$ cat src/rtl/bpm_digit_renderer.sv
// rtl/bpm_digit_renderer.sv - BPM value to three sprite digits with frame-synchronous layout swap
module bpm_digit_renderer #(
    parameter int ORIGIN_X = 100,
    parameter int ORIGIN_Y = 50,
    parameter int SHEET_W  = 640
) (
    input  logic        clk,
    input  logic        reset_n,
    input  logic [9:0]  value,
    input  logic        value_valid,
    output logic        busy,
    output logic        dropped,
    output logic [3:0]  number,
    input  logic [10:0] sprite_x_left,
    input  logic [10:0] sprite_x_right,
    input  logic [10:0] sprite_y_top,
    input  logic [10:0] sprite_y_bottom,
    input  logic [10:0] hcount,
    input  logic [9:0]  vcount,
    output logic [18:0] rom_addr,
    output logic        pixel_en
);
    typedef enum logic [2:0] {IDLE, CONV, REQ, CAP, COMMIT} state_t;

    state_t      state;
    logic [3:0]  cnt;
    logic [1:0]  slot;
    logic [21:0] sr;
    logic [21:0] sr_next;
    logic        pending_ready;
    logic [10:0] cap_l[3], cap_r[3], cap_t[3], cap_b[3];
    logic [10:0] pend_x[3], pend_w[3], pend_h[3], pend_l[3], pend_t[3];
    logic [10:0] act_x[3], act_w[3], act_h[3], act_l[3], act_t[3];
    logic [10:0] lay_x[3], lay_w[3];

    // One shift-add-3 iteration: BCD nibbles live in [21:10], binary in [9:0].
    function automatic logic [21:0] bcd_step(input logic [21:0] s);
        logic [21:0] a;
        a = s;
        for (int i = 0; i < 3; i++) begin
            if (a[10+4*i +: 4] >= 4'd5)
                a[10+4*i +: 4] = a[10+4*i +: 4] + 4'd3;
        end
        return {a[20:0], 1'b0};
    endfunction

    assign sr_next = bcd_step(sr);

    // Leading-zero suppression; a suppressed slot collapses to zero width.
    always_comb begin
        lay_w[0] = (sr[21:18] == 4'd0) ? 11'd0 : cap_r[0] - cap_l[0];
        lay_w[1] = (sr[21:14] == 8'd0) ? 11'd0 : cap_r[1] - cap_l[1];
        lay_w[2] = cap_r[2] - cap_l[2];
        lay_x[0] = 11'(ORIGIN_X);
        lay_x[1] = 11'(ORIGIN_X) + lay_w[0];
        lay_x[2] = 11'(ORIGIN_X) + lay_w[0] + lay_w[1];
    end

    always_ff @(posedge clk or negedge reset_n) begin
        if (!reset_n) begin
            state         <= IDLE;
            cnt           <= 4'd0;
            slot          <= 2'd0;
            sr            <= 22'd0;
            busy          <= 1'b0;
            dropped       <= 1'b0;
            number        <= 4'd0;
            pending_ready <= 1'b0;
            for (int k = 0; k < 3; k++) begin
                cap_l[k]  <= 11'd0;
                cap_r[k]  <= 11'd0;
                cap_t[k]  <= 11'd0;
                cap_b[k]  <= 11'd0;
                pend_x[k] <= 11'd0;
                pend_w[k] <= 11'd0;
                pend_h[k] <= 11'd0;
                pend_l[k] <= 11'd0;
                pend_t[k] <= 11'd0;
                act_x[k]  <= 11'd0;
                act_w[k]  <= 11'd0;
                act_h[k]  <= 11'd0;
                act_l[k]  <= 11'd0;
                act_t[k]  <= 11'd0;
            end
        end else begin
            dropped <= value_valid && (state != IDLE);
            case (state)
                IDLE: begin
                    if (value_valid) begin
                        sr    <= {12'd0, (value > 10'd999) ? 10'd999 : value};
                        cnt   <= 4'd0;
                        busy  <= 1'b1;
                        state <= CONV;
                    end
                end
                CONV: begin
                    sr  <= sr_next;
                    cnt <= cnt + 4'd1;
                    if (cnt == 4'd9) begin
                        number <= sr_next[21:18];
                        slot   <= 2'd0;
                        state  <= REQ;
                    end
                end
                REQ: state <= CAP;
                CAP: begin
                    cap_l[slot] <= sprite_x_left;
                    cap_r[slot] <= sprite_x_right;
                    cap_t[slot] <= sprite_y_top;
                    cap_b[slot] <= sprite_y_bottom;
                    if (slot == 2'd2) begin
                        state <= COMMIT;
                    end else begin
                        number <= (slot == 2'd0) ? sr[17:14] : sr[13:10];
                        slot   <= slot + 2'd1;
                        state  <= REQ;
                    end
                end
                COMMIT: begin
                    for (int k = 0; k < 3; k++) begin
                        pend_x[k] <= lay_x[k];
                        pend_w[k] <= lay_w[k];
                        pend_h[k] <= cap_b[k] - cap_t[k];
                        pend_l[k] <= cap_l[k];
                        pend_t[k] <= cap_t[k];
                    end
                    pending_ready <= 1'b1;
                    busy          <= 1'b0;
                    state         <= IDLE;
                end
                default: state <= IDLE;
            endcase
            // Swap only on the frame-origin pixel so a frame never mixes layouts.
            if (hcount == 11'd0 && vcount == 10'd0 && pending_ready) begin
                for (int k = 0; k < 3; k++) begin
                    act_x[k] <= pend_x[k];
                    act_w[k] <= pend_w[k];
                    act_h[k] <= pend_h[k];
                    act_l[k] <= pend_l[k];
                    act_t[k] <= pend_t[k];
                end
                if (state != COMMIT)
                    pending_ready <= 1'b0;
            end
        end
    end

    logic [10:0] h_q;
    logic [9:0]  v_q;
    logic        hit, s1_hit;
    logic [10:0] dx, dy, sel_l, sel_t;
    logic [10:0] s1_dx, s1_dy, s1_l, s1_t;
    logic [18:0] addr_c;

    always_comb begin
        hit   = 1'b0;
        dx    = 11'd0;
        dy    = 11'd0;
        sel_l = 11'd0;
        sel_t = 11'd0;
        for (int k = 0; k < 3; k++) begin
            if (act_w[k] != 11'd0 && h_q >= act_x[k] &&
                {1'b0, h_q} < {1'b0, act_x[k]} + {1'b0, act_w[k]} &&
                {1'b0, v_q} >= 11'(ORIGIN_Y) &&
                {2'b0, v_q} < 12'(ORIGIN_Y) + {1'b0, act_h[k]}) begin
                hit   = 1'b1;
                dx    = h_q - act_x[k];
                dy    = {1'b0, v_q} - 11'(ORIGIN_Y);
                sel_l = act_l[k];
                sel_t = act_t[k];
            end
        end
    end

    assign addr_c = (19'(s1_t) + 19'(s1_dy)) * 19'(SHEET_W) + 19'(s1_l) + 19'(s1_dx);

    always_ff @(posedge clk or negedge reset_n) begin
        if (!reset_n) begin
            h_q      <= 11'd0;
            v_q      <= 10'd0;
            s1_hit   <= 1'b0;
            s1_dx    <= 11'd0;
            s1_dy    <= 11'd0;
            s1_l     <= 11'd0;
            s1_t     <= 11'd0;
            rom_addr <= 19'd0;
            pixel_en <= 1'b0;
        end else begin
            h_q      <= hcount;
            v_q      <= vcount;
            s1_hit   <= hit;
            s1_dx    <= dx;
            s1_dy    <= dy;
            s1_l     <= sel_l;
            s1_t     <= sel_t;
            rom_addr <= s1_hit ? addr_c : 19'd0;
            pixel_en <= s1_hit;
        end
    end
endmodule

$ cat config.mk
export PLATFORM = asap7
export DESIGN_NAME = bpm_digit_renderer
export DESIGN_NICKNAME = d
export VERILOG_FILES = /design/src/rtl/bpm_digit_renderer.sv
export SDC_FILE = /design/constraint.sdc
export NUM_CORES = 1
export LEC_CHECK = 0
export BUFFER_PORTS_ARGS = -buffer_cell BUFx4_ASAP7_75t_R
export CAP_MARGIN = 10
export CELL_PAD_IN_SITES_DETAIL_PLACEMENT = 0
export CELL_PAD_IN_SITES_GLOBAL_PLACEMENT = 2
export CORE_MARGIN = 0.5
export CORE_UTILIZATION = 40
export CORNER = BC
export DETAILED_ROUTE_END_ITERATION = 12
export GPL_TIMING_DRIVEN = 0
export PLACE_DENSITY = 0.87
export SKIP_CTS_REPAIR_TIMING = 1
export SLEW_MARGIN = 10
export SYNTH_ARGS = -nofsm -noshare
export SYNTH_HDL_FRONTEND = slang
export SYNTH_SLANG_ARGS = --single-unit
export TNS_END_PERCENT = 100
$ cat constraint.sdc
# times in ps, capacitances in fF
create_clock -name clk -period 1230 [get_ports clk]
set_input_delay 0 -clock clk [delete_from_list [all_inputs] [get_ports clk]]
set_output_delay 0 -clock clk [all_outputs]
set_load 1 [all_outputs]
==> reports/summary.txt <==
Total CTS buffers -> 31
Synth warn -> 1
Mapped Cells -> 3232
GRT Resource Usage Total -> 10.2%
DR vias -> 34200
Multi-input logic area -> 247 sq um
Yosys top cell area share -> 43.8%
PwrDens -> 6590 nW/um^2
PnR worst setup slack -> 634 ps
CP Capture Type -> register
Largest net degree at the start of global routing -> 123
Crit path DAT -> 666 ps
Final hold violations -> 0
Final Setup Violations -> 0
Sequential-to-total area share from yosys stat -> 43.8%
FF-to-FF Start -> h_q[0]
Area grow syn2layout -> 20.6%
Tcrit/Tclk final -> 48.4%
Number of port buffers -> 103
Layout Nets -> 4608
Core ar. -> 1200 sq um
Reg area -> 213 sq um
Synth unique cells -> 48
Clk pwr share -> 13.8%
Pre-Repair DR Iteration Count -> 4
Mapped Area -> 486 sq um
VDD IR max -> 3.11 mV
Dpl cell area -> 532 sq um
Via density -> 7.09
Die width -> 35.9 microns
Vias in the first global route -> 27500
Worst r2r path cells -> 22
Status -> completed
Design Area, Final -> 586 sq um
Initial core utilization -> 40.4%
Ant diodes -> 0
Clock Skew -> 12.8 ps
Detailed Place HPWL -> 8780 microns
Leak -> 331 nW
Avg Inst Size Synth -> 0.150 sq um
Max Freq -> 1680 MHz
Comb pwr share -> 57.1%
CTS tree -> done
Final GP Congestion -> 0.568
# fillers -> 6131
CTS clock-pin slew for the worst setup and hold paths -> 14 ps
Sequential power share -> 29.1%
Slew HR -> 4.70%
CP Class -> reg2reg
Total congestion overflow -> 0
Routed WL -> 11600 microns
Die Y -> 35.9 microns
Sw frac -> 38.1%
Root Buffer -> BUFx8
Skew-Pair Late Insertion Delay -> 86 ps
H-tree levels -> 1
Area leader, netlist -> DFFASRHQNx1
Crit path time final -> 596 ps
Prevailing post-synth register cell -> DFFASRHQNx1
TritonCTS Sinks -> 561
Synth cell count leaders -> DFFASRHQNx1 (561), AO21x1 (264), INVx1 (249), AND2x2 (245), NOR2x1 (231)
First-pass GRT wire length -> 16400 microns
Cells taking the most area after synthesis -> DFFASRHQNx1 (44%), XNOR2x2 (5.3%), AO21x1 (4.8%)
Switching pwr -> 0.00147 W
Startpoint Class -> register
Row count -> 128
IO Count -> 104
Wirelength per Cell -> 2.41 microns
Worst min path class -> in2async
Yosys reg bits -> 561
Worst Tran Pin Value -> 305 ps
TNS Setup -> 0 ps
Clk buf depth -> 3
Maximum capacitance violations -> 0
WP data required -> 1300 ps
Pre-CTS setup slack -> 652 ps
Register-to-Register Setup Slack -> 634 ps
Slew Limit Fails -> 0
RSZ-0062 raised after global routing -> false
Die area -> 1290 sq um
Initial DRC Count -> 762
Residual DRC -> 0
R2r endpoint -> s1_l[6]
Worst-path fanout max -> 10
Count leader, synth -> DFFASRHQNx1
Share of cells above drive strength 1 -> 41.4%
Internal power -> 0.00239 W
Async S/R FF share, synth -> 100%
Routed Antenna Nets -> 0
==> layout by cell type, fill, tap and decap left out, types with 5 or more instances in the layout <==
cell type	netlist	final
XNOR2x2	162	162
OA31x2	8	8
XOR2x2	78	78
AND3x1	59	59
NAND2x1	173	173
AND4x1	20	20
BUFx16f	0	32
OR2x2	71	71
AO31x2	17	17
INVx3	0	5
OR4x1	23	23
AOI22x1	8	8
MAJx2	97	97
AO32x1	24	24
OA211x2	54	54
AO221x1	26	26
OAI22x1	12	12
OA22x2	18	18
TIEHIx1	1	561
AND2x2	245	245
OR3x1	68	68
OA21x2	178	178
FAx1	51	51
AO22x1	21	21
AO21x1	264	264
BUFx3	11	11
NAND3x1	6	6
INVx1	249	249
AO211x2	5	5
OR5x1	12	12
AND5x1	6	6
NOR2x1	231	231
BUFx2	192	739
AOI211x1	18	18
DFFASRHQNx1	561	561
BUFx4	0	102
OAI21x1	41	41
INVx5	0	6
BUFx8	0	7
AOI21x1	196	196
==> worst max-delay path, cell delays in order, from the launching register on <==
cell and delay (ps):
DFFASRHQNx1 53, INVx1 42, NOR2x1 19, FAx1 33, INVx1 25, FAx1 23, INVx1 14, FAx1 25
INVx1 15, FAx1 27, MAJx2 28, MAJx2 21, OAI21x1 12, AO32x1 23, MAJx2 20, OR4x1 29
OR3x1 21, OA22x2 19, BUFx3 18, NAND2x1 32, BUFx2 33, OA211x2 27, AOI21x1 11
==> logic make-up (layout without fill, tap and decap cells) <==
logic type | count (synthesis) | count (layout) | synth area share [%]
AO/OA/AOI/OAI | 905 | 905 | 21.1
XOR/XNOR | 242 | 242 | 7.99
adder cells (fa/ha/maj) | 148 | 148 | 4.76
buffers and inverters | 455 | 1167 | 5.40
flip-flops | 561 | 561 | 43.8
other | 1 | 561 | 0.00900
AND/OR/NAND/NOR | 920 | 920 | 17.0
==> registers in the layout, indices dropped and copies added (netlist names), 31 cells and up <==
name,cells
cap_b,33
act_t,33
cap_t,33
cap_r,33
cap_l,33
pend_w,31
act_w,31
pend_l,33
act_h,33
act_l,33
pend_h,33
pend_t,33
==> area by class of cell <==
cell class	count	share of cell area, %
Buffer	206	2.62
Clock buffer	40	1.88
Clock inverter	18	0.495
Inverter	249	1.86
Multi-Input combinational cell	2215	42.1
Sequential cell	561	36.3
Tap cell	321	1.60
Tie cell	561	4.18
Timing Repair Buffer	654	8.96
==> power groups by stage <==
stage	registers, W	logic, W	clock network [W]
floorplan	0.00110	0.00183	0
global placement	0.00115	0.00211	0
detailed placement	0.00114	0.00212	0
CTS	0.00112	0.00212	0.000539
global route	0.00113	0.00230	0.000559
finish	0.00112	0.00220	0.000534
==> stage by stage <==
stage | power, W | utilization [%] | std cells | hold slack, ps
floorplan | 0.00293 | - | 3792 | -16.9
global placement | 0.00326 | 44.1 | 4216 | 6.83
detailed placement | 0.00325 | 44.3 | 4221 | 6.89
CTS | 0.00378 | 45.5 | 4279 | -92.9
global route | 0.00399 | 48.8 | 4825 | -0.799
finish | 0.00386 | 48.8 | 4825 | 2.81
==> how the worst max path moves through the flow <==
stage,cells past startpoint,end,start
after floorplan,22,s1_l[0],h_q[0]
after global placement,22,s1_l[5],h_q[0]
after detailed placement,22,s1_l[5],h_q[0]
after CTS,22,s1_l[5],h_q[0]
after global routing,22,s1_l[5],h_q[0]
final,22,s1_l[6],h_q[0]
==> layer usage <==
layer / GRT usage (%) / vias to the layer above / wire length (microns)
M6: 0 / 0 / 0
M3: 20.7 / 1695 / 5820
M2: 26.9 / 19700 / 4700
M7: 0 / - / 0
M5: 0.798 / 0 / 146
M1: - / 12700 / -
M4: 1.59 / 112 / 941
No activity file was read; power rests on OpenSTA's default activity.
